--- src/rtl/uart_in_feeder_if.sv ---
// Purpose: host-side push handshake plus the SimTop UART input request/response pair.
// Latency: pure wiring, no state.
// Backpressure: host_ready gates host_valid; uart_in_valid is never stalled.
//
// Signals:
//   host_valid / host_ch / host_ready : character offered by the host, accepted on valid && ready
//   uart_in_valid / uart_in_ch        : SimTop byte request and the byte returned in the same cycle
interface uart_in_feeder_if;
  logic       host_valid;
  logic [7:0] host_ch;
  logic       host_ready;
  logic       uart_in_valid;
  logic [7:0] uart_in_ch;

  // master: host poller + SimTop side; slave: the feeder
  modport master (
    output host_valid,
    output host_ch,
    output uart_in_valid,
    input  host_ready,
    input  uart_in_ch
  );

  modport slave (
    input  host_valid,
    input  host_ch,
    input  uart_in_valid,
    output host_ready,
    output uart_in_ch
  );
endinterface

--- src/rtl/uart_in_feeder.sv ---
// Purpose: answers each SimTop UART input request with the next host-queued byte, or 0xFF if none.
// Latency: uart_in_ch is combinational from registered state (zero-cycle answer); a pushed byte is visible next cycle.
// Backpressure: host_ready drops while the FIFO is full; requests are never stalled, only starved with 0xFF.
//
// Ports:
//   clock, reset (async, active-low)
//   bus           : uart_in_feeder_if.slave (host push handshake, UART request/response)
//   fifo_count    : current occupancy, 0..DEPTH
//   served_count  : saturating count of requests answered with queued data
//   starved_count : saturating count of requests answered with 0xFF
module uart_in_feeder #(
  parameter int DEPTH      = 16,
  parameter int GAP_CYCLES = 0,
  parameter int CNT_W      = 32
) (
  input  logic                     clock,
  input  logic                     reset,
  uart_in_feeder_if.slave          bus,
  output logic [$clog2(DEPTH):0]   fifo_count,
  output logic [CNT_W-1:0]         served_count,
  output logic [CNT_W-1:0]         starved_count
);

  localparam int AW = $clog2(DEPTH);
  // gap counter only needs to hold GAP_CYCLES; keep at least one bit when pacing is off
  localparam int GW = (GAP_CYCLES > 0) ? $clog2(GAP_CYCLES + 1) : 1;
  localparam logic [GW-1:0] GAP_LOAD = GW'(GAP_CYCLES);
  localparam logic [AW:0]   DEPTH_C  = (AW + 1)'(DEPTH);

  logic [7:0]    mem [DEPTH];
  logic [AW-1:0] rd_ptr;
  logic [AW-1:0] wr_ptr;
  logic [GW-1:0] gap_cnt;

  logic full;
  logic avail;
  logic pop;
  logic starve;
  logic push;

  // Full/empty come from the registered occupancy, so a pop in the same
  // cycle never frees a slot for a push while full.
  assign full  = (fifo_count == DEPTH_C);
  assign avail = (fifo_count != '0) && (gap_cnt == '0);

  assign pop    = bus.uart_in_valid && avail;
  assign starve = bus.uart_in_valid && !avail;
  assign push   = bus.host_valid && !full;

  assign bus.host_ready = !full;

  // Answer is independent of uart_in_valid; no write-through bypass, so a
  // byte pushed into an empty FIFO appears only after the edge.
  always_comb begin
    bus.uart_in_ch = 8'hFF;
    if (avail) begin
      bus.uart_in_ch = mem[rd_ptr];
    end
  end

  // Storage carries no reset: reset empties the FIFO through the pointers.
  always_ff @(posedge clock) begin
    if (push) begin
      mem[wr_ptr] <= bus.host_ch;
    end
  end

  always_ff @(posedge clock or negedge reset) begin
    if (!reset) begin
      rd_ptr     <= '0;
      wr_ptr     <= '0;
      fifo_count <= '0;
    end else begin
      if (push) begin
        wr_ptr <= wr_ptr + 1'b1;
      end
      if (pop) begin
        rd_ptr <= rd_ptr + 1'b1;
      end
      case ({push, pop})
        2'b10:   fifo_count <= fifo_count + 1'b1;
        2'b01:   fifo_count <= fifo_count - 1'b1;
        default: fifo_count <= fifo_count;
      endcase
    end
  end

  // A pop reloads the gap; otherwise it drains to zero. With G loaded, the
  // next pop lands G+1 cycles after the previous one.
  always_ff @(posedge clock or negedge reset) begin
    if (!reset) begin
      gap_cnt <= '0;
    end else if (pop) begin
      gap_cnt <= GAP_LOAD;
    end else if (gap_cnt != '0) begin
      gap_cnt <= gap_cnt - 1'b1;
    end
  end

  // Statistics hold at all-ones instead of wrapping.
  always_ff @(posedge clock or negedge reset) begin
    if (!reset) begin
      served_count  <= '0;
      starved_count <= '0;
    end else begin
      if (pop && (served_count != '1)) begin
        served_count <= served_count + 1'b1;
      end
      if (starve && (starved_count != '1)) begin
        starved_count <= starved_count + 1'b1;
      end
    end
  end

endmodule

--- src/flat_wrapper.sv ---
// flat-port wrapper written by rule: the top's interface ports become plain ports
module uart_in_feeder_flat 
#(
  parameter int DEPTH      = 16,
  parameter int GAP_CYCLES = 0,
  parameter int CNT_W      = 32
)
  (clock, reset, fifo_count, served_count, starved_count, bus_host_valid, bus_host_ch, bus_uart_in_valid, bus_host_ready, bus_uart_in_ch);
  uart_in_feeder_if bus_i ();
  input  logic clock;
  input  logic reset;
  output logic [$clog2(DEPTH):0] fifo_count;
  output logic [CNT_W-1:0] served_count;
  output logic [CNT_W-1:0] starved_count;
  input wire logic [$bits(bus_i.host_valid)-1:0] bus_host_valid;
  input wire logic [$bits(bus_i.host_ch)-1:0] bus_host_ch;
  input wire logic [$bits(bus_i.uart_in_valid)-1:0] bus_uart_in_valid;
  output wire logic [$bits(bus_i.host_ready)-1:0] bus_host_ready;
  output wire logic [$bits(bus_i.uart_in_ch)-1:0] bus_uart_in_ch;
  assign bus_i.host_valid = bus_host_valid;
  assign bus_i.host_ch = bus_host_ch;
  assign bus_i.uart_in_valid = bus_uart_in_valid;
  assign bus_host_ready = bus_i.host_ready;
  assign bus_uart_in_ch = bus_i.uart_in_ch;
  uart_in_feeder #(.DEPTH(DEPTH), .GAP_CYCLES(GAP_CYCLES), .CNT_W(CNT_W)) u_core (.clock(clock), .reset(reset), .bus(bus_i), .fifo_count(fifo_count), .served_count(served_count), .starved_count(starved_count));
endmodule
--- config.mk ---
export PLATFORM = ihp-sg13g2
export DESIGN_NAME = uart_in_feeder_flat
export DESIGN_NICKNAME = d
export VERILOG_FILES = /design/src/rtl/uart_in_feeder_if.sv /design/src/rtl/uart_in_feeder.sv /design/src/flat_wrapper.sv
export SDC_FILE = /design/constraint.sdc
export NUM_CORES = 1
export LEC_CHECK = 0
export ABC_CLOCK_PERIOD_IN_PS = 1800
export BUFFER_PORTS_ARGS = -buffer_cell sg13g2_buf_2
export CORE_MARGIN = 35
export CORE_UTILIZATION = 45
export CTS_CLUSTER_SIZE = 6
export DETAILED_ROUTE_END_ITERATION = 7
export PLACE_DENSITY_LB_ADDON = 0.2
export SLEW_MARGIN = 20
export SYNTH_ARGS = -nofsm -noshare
export SYNTH_HDL_FRONTEND = slang
export SYNTH_SLANG_ARGS = --single-unit
--- constraint.sdc ---
create_clock -name clock -period 1.8 [get_ports clock]
set_input_delay 0.18 -clock clock [delete_from_list [all_inputs] [get_ports clock]]
set_output_delay 0.18 -clock clock [all_outputs]
set_load 0.02 [all_outputs]
==> results of run 1 <==
[cell families (layout without fill, tap and decap cells)]
group           Yosys count  after routing  share of synthesized area
xor+xnor                 59             59                    0.04811
compound gates           22             22                    0.01213
simple gates            214            214                     0.1164
buf+inv                  85            220                    0.03771
other cells               1            128                  0.0004077
mux                     174            174                     0.2211
flops                   205            205                     0.5642
[worst max path at each step]
stage / endpoint / cells after the start
3_5_place_dp: u_core.mem[1][1] / 5
3_3_place_gp: u_core.mem[1][5] / 5
2_1_floorplan: bus_uart_in_ch[2] / 5
6_report: bus_uart_in_ch[7] / 5
4_1_cts: bus_uart_in_ch[0] / 6
5_1_grt: u_core.mem[1][1] / 5
[power by group through the flow]
stage / registers (W) / clock network (W) / logic (W)
after floorplan: 0.00881 / 0 / 0.00310
after global placement: 0.00907 / 0 / 0.00395
after detailed placement: 0.00909 / 0 / 0.00399
after CTS: 0.00905 / 0.00516 / 0.00402
after global routing: 0.00918 / 0.00533 / 0.00428
final: 0.00903 / 0.00511 / 0.00394
[metal layers]
layer / track usage / vias up
Metal1: - / 3314
Metal2: 0.1386 / 2846
Metal3: 0.1007 / 64
Metal4: 0 / 0
Metal5: 0 / -
[registers in the layout (all words and copies together), names as in the netlist]
| signal | count |
|---|---|
| u_core.rd_ptr | 4 |
| u_core.fifo_count | 5 |
| u_core.served_count | 32 |
| u_core.starved_count | 32 |
| u_core.wr_ptr | 4 |
| u_core.mem | 128 |
[cell type report]
cell class                      instances  area [um2]
Fill cell                            1937       16790
Multi-Input combinational cell        469        7080
Sequential cell                       205       10050
Timing Repair Buffer                  156        1354
Clock buffer                           49        2027
Tie cell                              128       929.0
Inverter                               13       70.76
Clock inverter                          2       16.33
[stage by stage]
step                      utilization  area, um2  total power, W  worst slack, ns
after floorplan                     -      18720         0.01190           0.2918
after global placement         0.5079      19460         0.01303           0.2007
after detailed placement       0.5079      19460         0.01308           0.1556
after CTS                      0.5615      21510         0.01823          0.02538
after global routing           0.5618      21520         0.01879         0.004554
final                          0.5618      21520         0.01808           0.1355
[what timing repair did]
| action | in CTS | in global routing |
|---|---|---|
| cloned | 0 | 0 |
| gates resized for setup | 3 | 3 |
| endpoints found under the hold margin | 0 | 0 |
| hold buffers | 0 | 0 |
| pin swaps | 0 | 0 |
| endpoints found under the setup margin | 8 | 5 |
[cell usage in the layout (no fill, tap or decap), types with 22 or more instances in the layout]
master    Yosys  final
xnor2_1      50     50
and2_1       22     22
nand4_1      27     27
mux2_1      135    135
dfrbpq_1    205    203
buf_1        46     51
nand3_1      40     40
mux4_1       39     39
tiehi         1    128
nand2_1      33     33
buf_2        22    101
buf_16        0     40
==> flow_metrics.py, run 1 <==
metrics = {
    "clock_tree": {
        "cts_tree": "done",
        "path_clk_slew_ns": 0.02,
        "cts-root-buf": "buf_8",
        "htreeDepth": 3,
        "clock_sinks": 205,
        "post_cts.repair.setup_buffers": 0,
        "cts_buffer_depth": 3,
        "clk_latency_ns": 0.30,
        "cts-buffers-inserted": 44,
    },
    "logic_synthesis": {
        "netlist_area_um2": 17800,
        "synth_common_cells": "dfrbpq_1, mux2_1, xnor2_1",
        "postSynthAreaPerCell_um2": 23.42,
        "synth_cells": 760,
        "yosysTopAreaCell": "dfrbpq_1",
        "ys_seq_elements": 205,
        "ys_seq_area_frac": 0.5642,
        "synth_top_cell_area_share": 0.5642,
        "synth_most_common_cell": "dfrbpq_1",
        "ys_dominant_reg_cell": "dfrbpq_1",
        "ys_top_cells_by_area": "dfrbpq_1, mux2_1, mux4_1",
        "yosysUniqueCellTypes": 34,
        "yosysWarnings": 1,
    },
    "timing": {
        "min_period_ns": 1.664,
        "period_share": 0.9247,
        "hold_violations": 0,
        "setup_violations": 0,
        "tns_ns": 0,
        "rsz0062_at_grt": "false",
        "worst_pin_slew_ns": 0.6743,
        "relSlewSlack": 0.7311,
        "fmaxAchievable_ghz": 0.6008,
        "report.final.slew_viol_count": 0,
        "hold_ws_ns": 0.09120,
        "finalClockSkew_ns": 0.01015,
        "drv_fanout": 0,
    },
    "power": {
        "p_leak_nw": 1205,
        "p_int_w": 0.01427,
        "vdd_drop_max_v": 0.009227,
        "power.share.sequential": 0.499,
        "power.switching_w": 0.003810,
        "pwr-share-comb": 0.218,
        "swShare": 0.2107,
        "powerDensity_nw_per_um2": 840.0,
        "clock_power_share": 0.282,
    },
    "worst_setup_path": {
        "crit_arrival_ns": 1.48,
        "cpPeakStageDelay_ns": 0.29,
        "r2r_start": "u_core.fifo_count[2]",
        "critical-path-slowest-cell": "mux4_1",
        "crit_chain": "buf_4 -> mux4_1 -> mux4_1 -> nand2b_1 -> buf_2",
        "worstPathRequired_ns": 1.62,
        "critPathMostFrequentCell": "mux4_1",
        "cp_max_fo": 7,
        "critPathTopFamily": "multiplexers",
        "cp-end-kind": "output port",
        "path_buf_inv": 2,
        "crit_type": "register to output port",
        "startpoint": "u_core.rd_ptr[0]",
        "timing.reg2reg.setup_slack_ns": 0.17,
        "reg2reg_to": "u_core.mem[15][6]",
        "r2r_cells": 5,
        "worst_setup_path_start_kind": "register",
    },
    "floorplanning": {
        "dieHeight_um": 268.9,
        "core_um2": 38310,
        "start_util": 0.4647,
        "tapCellCount": 0,
        "dieArea_um2": 72300,
        "rows": 51,
        "dieWidth_um": 268.9,
        "io_pins": 90,
    },
    "route": {
        "wl_metal4_um": 341,
        "drc_errors": 0,
        "wl_metal3_um": 15210,
        "vias_per_cell": 6.090,
        "dr.pass1.iters": 5,
        "highest_layer": "Metal4",
        "drt_iter0_drc": 208,
        "drt-metal2-wl_um": 16740,
        "wl_um": 32290,
        "antenna_left": 0,
        "wire_per_inst_um": 31.59,
        "via_count": 6224,
    },
    "placed_design": {
        "routabilityCongestion": 0.5159,
        "dpl.cell_count": 971,
        "portBuffers": 89,
        "dpl.hpwl_um": 24470,
    },
    "final_layout": {
        "fin_cells": 1022,
        "nets": 1029,
        "n_antenna_cell": 0,
        "layout-drive-gt1-share": 0.1605,
        "area_growth_pct": 20.91,
    },
    "worst_hold_path": {
        "whs_endpoint": "u_core.mem[5][7]",
        "hold_start": "bus_host_ch[7]",
        "holdPathStages": 2,
        "hold_path_class": "input pin to register",
    },
    "global_route": {
        "grt_max_degree": 9,
        "overflow": 0,
        "grt_use_total": 0.05899,
        "grt_pass1_vias": 6752,
        "grt_pass1_wl_um": 49720,
        "antenna_found_initial": 0,
    },
    "run_status": {
        "status": "completed",
    },
    "job": {
        "maxCapViolCount": 0,
    },
}
Power figures use the tool's default switching activity.
==> inputs of run 2 (changes only) <==
ABC_AREA = 1   (was unset)
ABC_CLOCK_PERIOD_IN_PS = 1600   (was 1800)
CAP_MARGIN = 10   (was unset)
clock period = 1.6 ns   (was 1.8 ns; I/O delays follow)
==> flow_metrics.py, run 2 <==
metrics = {
    "run_status": {
        "status": "finished, violations left",
        "violations": "setup timing",
    },
    "logic_synthesis": {
        "yosysWarnings": 1,
        "yosysTopAreaCell": "dfrbpq_1",
        "muxShareOfSynthArea": 0.0009979,
        "ys_seq_elements": 205,
        "synth_most_common_cell": "nand2_1",
        "synth_cells": 1140,
        "synth_compound_area_frac": 0.1208,
        "synth_top_cell_area_share": 0.5524,
        "ys_top_cells_by_area": "dfrbpq_1, nand2_1, o21ai_1",
        "ys_seq_area_frac": 0.5524,
        "postSynthAreaPerCell_um2": 15.95,
        "synth_comb_area_leader": "simple AND/OR/NAND/NOR gates",
        "ys_dominant_reg_cell": "dfrbpq_1",
        "synthSimpleGateAreaFrac": 0.2320,
        "netlist_area_um2": 18180,
        "synthXorXnorAreaFrac": 0.04471,
        "synth_common_cells": "nand2_1, dfrbpq_1, o21ai_1",
        "yosysUniqueCellTypes": 26,
    },
    "final_layout": {
        "layout-drive-gt1-share": 0.1912,
        "mostFrequentLayoutCell": "buf_1",
        "n_antenna_cell": 0,
        "top_regs": "u_core.mem (128), u_core.served_count (32), u_core.starved_count (32)",
        "fin_util": 0.6483,
        "largest_reg_flops": 128,
        "final_cell_mix": "buf_1, nand2_1, dfrbpq_1",
        "nets": 1728,
        "largest-register": "u_core.mem",
        "fin_cells": 1731,
        "area_growth_pct": 40.62,
    },
    "power": {
        "swShare": 0.2537,
        "powerDensity_nw_per_um2": 832.7,
        "p_int_w": 0.01589,
        "pwr-share-comb": 0.256,
        "clock_power_share": 0.277,
        "vdd_drop_max_v": 0.02785,
        "total_power_w": 0.02129,
        "power.share.sequential": 0.467,
        "power.switching_w": 0.005402,
        "p_leak_nw": 1061,
    },
    "placed_design": {
        "post-place-ws_ns": -0.5658,
        "dpl.hpwl_um": 29890,
        "dpl.cell_count": 1527,
        "routabilityCongestion": 0.5197,
        "portBuffers": 89,
    },
    "timing": {
        "min_period_ns": 2.290,
        "finalClockSkew_ns": 0.009065,
        "fmaxAchievable_ghz": 0.4367,
        "setup_ws_ns": -0.6899,
        "hold_violations": 0,
        "period_share": 1.431,
        "rsz0062_at_grt": "true",
        "report.final.slew_viol_count": 0,
        "worst_pin_slew_ns": 0.3666,
        "drv_fanout": 0,
        "relSlewSlack": 0.8538,
        "tns_ns": -38.29,
        "setup_violations": 64,
    },
    "floorplanning": {
        "tapCellCount": 0,
        "rows": 52,
        "core_um2": 39440,
        "io_pins": 90,
        "dieWidth_um": 271.0,
        "dieHeight_um": 271.0,
        "start_util": 0.4610,
        "dieArea_um2": 73450,
    },
    "worst_setup_path": {
        "worst_setup_path_start_kind": "register",
        "cp-end-kind": "register",
        "worstPathRequired_ns": 1.78,
        "crit_type": "register to register",
        "cp_max_fo": 3,
        "crit_arrival_ns": 2.47,
    },
    "clock_tree": {
        "cts-buffers-inserted": 44,
        "clock_sinks": 205,
        "cts-root-buf": "buf_8",
        "path_clk_slew_ns": 0.02,
        "ctsHoldBuffers": 0,
        "cts_buffer_depth": 3,
        "cts_tree": "done",
        "clk_latency_ns": 0.31,
        "htreeDepth": 3,
    },
    "route": {
        "drt_iter0_drc": 483,
        "wl_um": 43140,
        "antenna_left": 0,
        "via_count": 9648,
        "vias_per_cell": 5.574,
        "drt-metal2-wl_um": 23160,
        "wl_metal4_um": 1506,
        "wl_metal3_um": 18470,
        "dr.pass1.iters": 4,
        "wire_per_inst_um": 24.92,
        "drc_errors": 0,
    },
    "worst_hold_path": {
        "hold_path_class": "input pin to async pin",
    },
    "global_route": {
        "grt_pass1_vias": 9636,
        "grt_max_degree": 9,
        "grt_use_total": 0.07577,
        "grt_pass1_wl_um": 65900,
        "antenna_found_initial": 0,
        "overflow": 0,
    },
    "job": {
        "maxCapViolCount": 0,
    },
}
-- run 2: kinds of logic after synthesis --
kind of cell / count (synthesis)
simple gates: 519
other cells: 1
mux: 1
flops: 205
xor+xnor: 56
buf+inv: 127
compound gates: 231
-- run 2: cell type report --
type	count	area [um2]
flip-flops and latches	205	10060
repair buffers	466	4521
inverters	64	384.7
fillers	1919	13870
multi-input cells	807	7557
tie cells	128	929.0
clock buffers	59	2099
clock inverters	2	16.33
-- run 2: stage by stage --
step	hold WS (ns)	instance area, um2
2_1_floorplan	0.2570	19450
3_3_place_gp	0.2752	21520
3_5_place_dp	0.2787	21530
4_1_cts	0.1248	24860
5_1_grt	0.1298	25570
6_report	0.1472	25570
-- run 2: critical path, stage by stage, from the launching register on --
cell and delay [ns]:
dfrbpq_2 0.18, nand3_1 0.11, nor3_2 0.09, nand4_1 0.16, nor3_2 0.11, nand4_1 0.22
nor3_2 0.13, nand4_1 0.18, nor3_2 0.12, nand4_1 0.17, buf_1 0.11, buf_2 0.08
nor2_2 0.05, nand3_1 0.12, buf_2 0.11, buf_1 0.06, nand2_1 0.03, nand2_1 0.05
nand3_1 0.04, nand2_1 0.05
-- run 2: power groups by stage --
stage / Sequential (W) / Clock, W / Combinational (W)
floorplan: 0.00986 / 0 / 0.00289
global placement: 0.00993 / 0 / 0.00458
detailed placement: 0.00995 / 0 / 0.00467
CTS: 0.00992 / 0.00592 / 0.00490
global route: 0.0101 / 0.00613 / 0.00600
finish: 0.00995 / 0.00590 / 0.00544
-- run 2: repair_timing --
action,4_1_cts,5_1_grt
pin swaps,20,68
setup buffers,131,35
endpoints found under the hold margin,0,0
endpoints found under the setup margin,72,146
resized for setup,51,92
-- run 2: worst paths after layout --
kind	startpoint	endpoint	slack, ns	depth (start not counted)
max	u_core.served_count[2]	u_core.served_count[28]	-0.69	19
min	reset	u_core.served_count[19]	0.15	1
max reg2reg	u_core.served_count[2]	u_core.served_count[28]	-0.69	19
min reg2reg	u_core.mem[0][5]	u_core.mem[0][5]	0.28	2
max in group asynchronous	reset	u_core.starved_count[13]	0.88	4
min in group clock	bus_host_ch[5]	u_core.mem[7][5]	0.15	3
-- run 2: layer usage --
layer,global-route usage,share of wire,vias up
Metal5,0,0,-
Metal2,0.1880,0.54,4399
Metal3,0.1193,0.43,255
Metal4,0.002959,0.035,0
Metal1,-,-,4994
==> inputs of run 3 (changes only) <==
CORE_UTILIZATION = 25   (was 45)
==> flow_metrics.py, run 3 (synthesized netlist as in run 2, its figures left out) <==
metrics = {
    "run_status": {
        "status": "finished, violations left",
        "violations": "setup timing",
    },
    "timing": {
        "period_share": 1.462,
        "relSlewSlack": 0.8643,
        "rsz0062_at_grt": "true",
        "worst_pin_slew_ns": 0.3401,
        "report.final.slew_viol_count": 0,
        "tns_ns": -35.14,
        "setup_ws_ns": -0.7391,
        "min_period_ns": 2.339,
        "hold_violations": 0,
        "hold_ws_ns": 0.1814,
        "drv_fanout": 0,
        "fmaxAchievable_ghz": 0.4275,
        "finalClockSkew_ns": 0.008457,
        "setup_violations": 68,
    },
    "floorplanning": {
        "core_um2": 71250,
        "dieHeight_um": 339.7,
        "io_pins": 90,
        "start_util": 0.2552,
        "rows": 70,
        "dieArea_um2": 115400,
        "tapCellCount": 0,
        "dieWidth_um": 339.7,
    },
    "global_route": {
        "grt_max_degree": 9,
        "grt_pass1_wl_um": 67690,
        "grt_pass1_vias": 9505,
        "antenna_found_initial": 0,
        "overflow": 0,
        "grt_use_total": 0.05010,
    },
    "final_layout": {
        "nets": 1691,
        "largest-register": "u_core.mem",
        "largest_reg_flops": 128,
        "fillers": 4644,
        "mostFrequentLayoutCell": "buf_1",
        "final_cell_mix": "buf_1, nand2_1, dfrbpq_1",
        "top_regs": "u_core.mem (128), u_core.served_count (32), u_core.starved_count (32)",
        "n_antenna_cell": 0,
        "layout-drive-gt1-share": 0.2178,
        "area_growth_pct": 40.97,
    },
    "clock_tree": {
        "clock_sinks": 205,
        "cts_tree": "done",
        "cts_buffer_depth": 3,
        "clk_latency_ns": 0.31,
        "cts-buffers-inserted": 44,
        "cts-root-buf": "buf_8",
        "htreeDepth": 3,
        "path_clk_slew_ns": 0.02,
    },
    "placed_design": {
        "routabilityCongestion": 0.5135,
        "portBuffers": 89,
        "dpl.hpwl_um": 33790,
    },
    "route": {
        "via_count": 9123,
        "wl_metal3_um": 21060,
        "wire_per_inst_um": 26.72,
        "antenna_left": 0,
        "vias_per_cell": 5.398,
        "drc_errors": 0,
        "drt-metal2-wl_um": 23510,
        "wl_um": 45150,
        "wl_metal4_um": 581,
        "dr.pass1.iters": 4,
        "drt_iter0_drc": 354,
    },
    "worst_setup_path": {
        "critPathMostFrequentCell": "buf_1",
        "r2r_start": "u_core.served_count[2]",
        "cpPeakStageDelay_ns": 0.18,
        "crit_type": "register to register",
        "worstPathRequired_ns": 1.79,
        "reg2reg_to": "u_core.served_count[7]",
        "worst_setup_path_start_kind": "register",
        "cp_max_fo": 3,
        "timing.reg2reg.setup_slack_ns": -0.74,
        "r2r_cells": 27,
        "crit_arrival_ns": 2.53,
        "cp-end-kind": "register",
        "critical-path-slowest-cell": "dfrbpq_2",
    },
    "power": {
        "powerDensity_nw_per_um2": 835.3,
        "p_leak_nw": 3001,
        "vdd_drop_max_v": 0.01498,
    },
    "worst_hold_path": {
        "hold_path_class": "input pin to async pin",
    },
    "job": {
        "maxCapViolCount": 0,
    },
}
==> run 3: cell types whose count changed in the layout (fill, tap and decap cells not counted), moves of 3 or more <==
| cell | before | now |
|---|---|---|
| buf_8 | 36 | 52 |
| nand2_1 | 231 | 205 |
| nor3_1 | 3 | 6 |
| nor3_2 | 14 | 11 |
| buf_1 | 303 | 243 |
| nand2_2 | 55 | 81 |
==> run 3: how the worst max path moves through the flow <==
stage / start / endpoint / cells past startpoint
2_1_floorplan: u_core.served_count[1] / u_core.served_count[22] / 16
3_3_place_gp: u_core.starved_count[2] / u_core.starved_count[27] / 21
3_5_place_dp: u_core.served_count[2] / u_core.served_count[18] / 15
4_1_cts: u_core.served_count[2] / u_core.served_count[20] / 15
5_1_grt: u_core.served_count[1] / u_core.served_count[7] / 27
6_report: u_core.served_count[2] / u_core.served_count[7] / 27
==> run 3: worst max-delay path: cells and delay by family (launching register included) <==
| kind | cells | cell delay [ns] |
|---|---|---|
| xor gates and xnor gates | 1 | 0.12 |
| DFF | 1 | 0.18 |
| and+or+nand+nor | 6 | 0.54 |
| buffers and inverters | 20 | 1.40 |
==> run 3: what timing repair did <==
item,in CTS,in global routing
setup buffers,88,35
hold buffers,0,0
setup endpoints to repair,72,105
pin swaps,47,37
resized for setup,93,67
==> run 3: where the power goes <==
group,total (W),internal (W),switching [W]
Sequential,0.00989,0.00932,0.000571
Combinational,0.00562,0.00254,0.00308
Clock,0.00590,0.00407,0.00182
==> run 3: cell type report <==
class / instances / area [um2] / share of cell area
clock buffer: 55 / 2070 / 0.08077
timing repair buffer: 429 / 4561 / 0.1780
clock inverter: 2 / 16.33 / 0.0006371
multi-input combinational: 807 / 7624 / 0.2974
tie: 128 / 929.0 / 0.03624
sequential: 205 / 10060 / 0.3924
inverter: 64 / 373.8 / 0.01458
==> run 3: metrics by stage <==
stage	utilization	power, W	instance area, um2	cells	setup WS [ns]
after floorplan	-	0.01274	19450	1267	-0.9532
after global placement	0.3063	0.01485	21830	1541	-0.5330
after detailed placement	0.3063	0.01489	21830	1541	-0.6075
after CTS	0.3524	0.02140	25110	1669	-0.5676
after global routing	0.3597	0.02248	25630	1690	-0.9711
final	0.3597	0.02141	25630	1690	-0.7391
==> run 3: routing by layer <==
layer,vias to the layer above,share of wire,track usage
Metal1,4929,-,-
Metal2,4107,0.52,0.1164
Metal3,87,0.47,0.08609
Metal4,0,0.013,0.0006834
Metal5,-,0,0
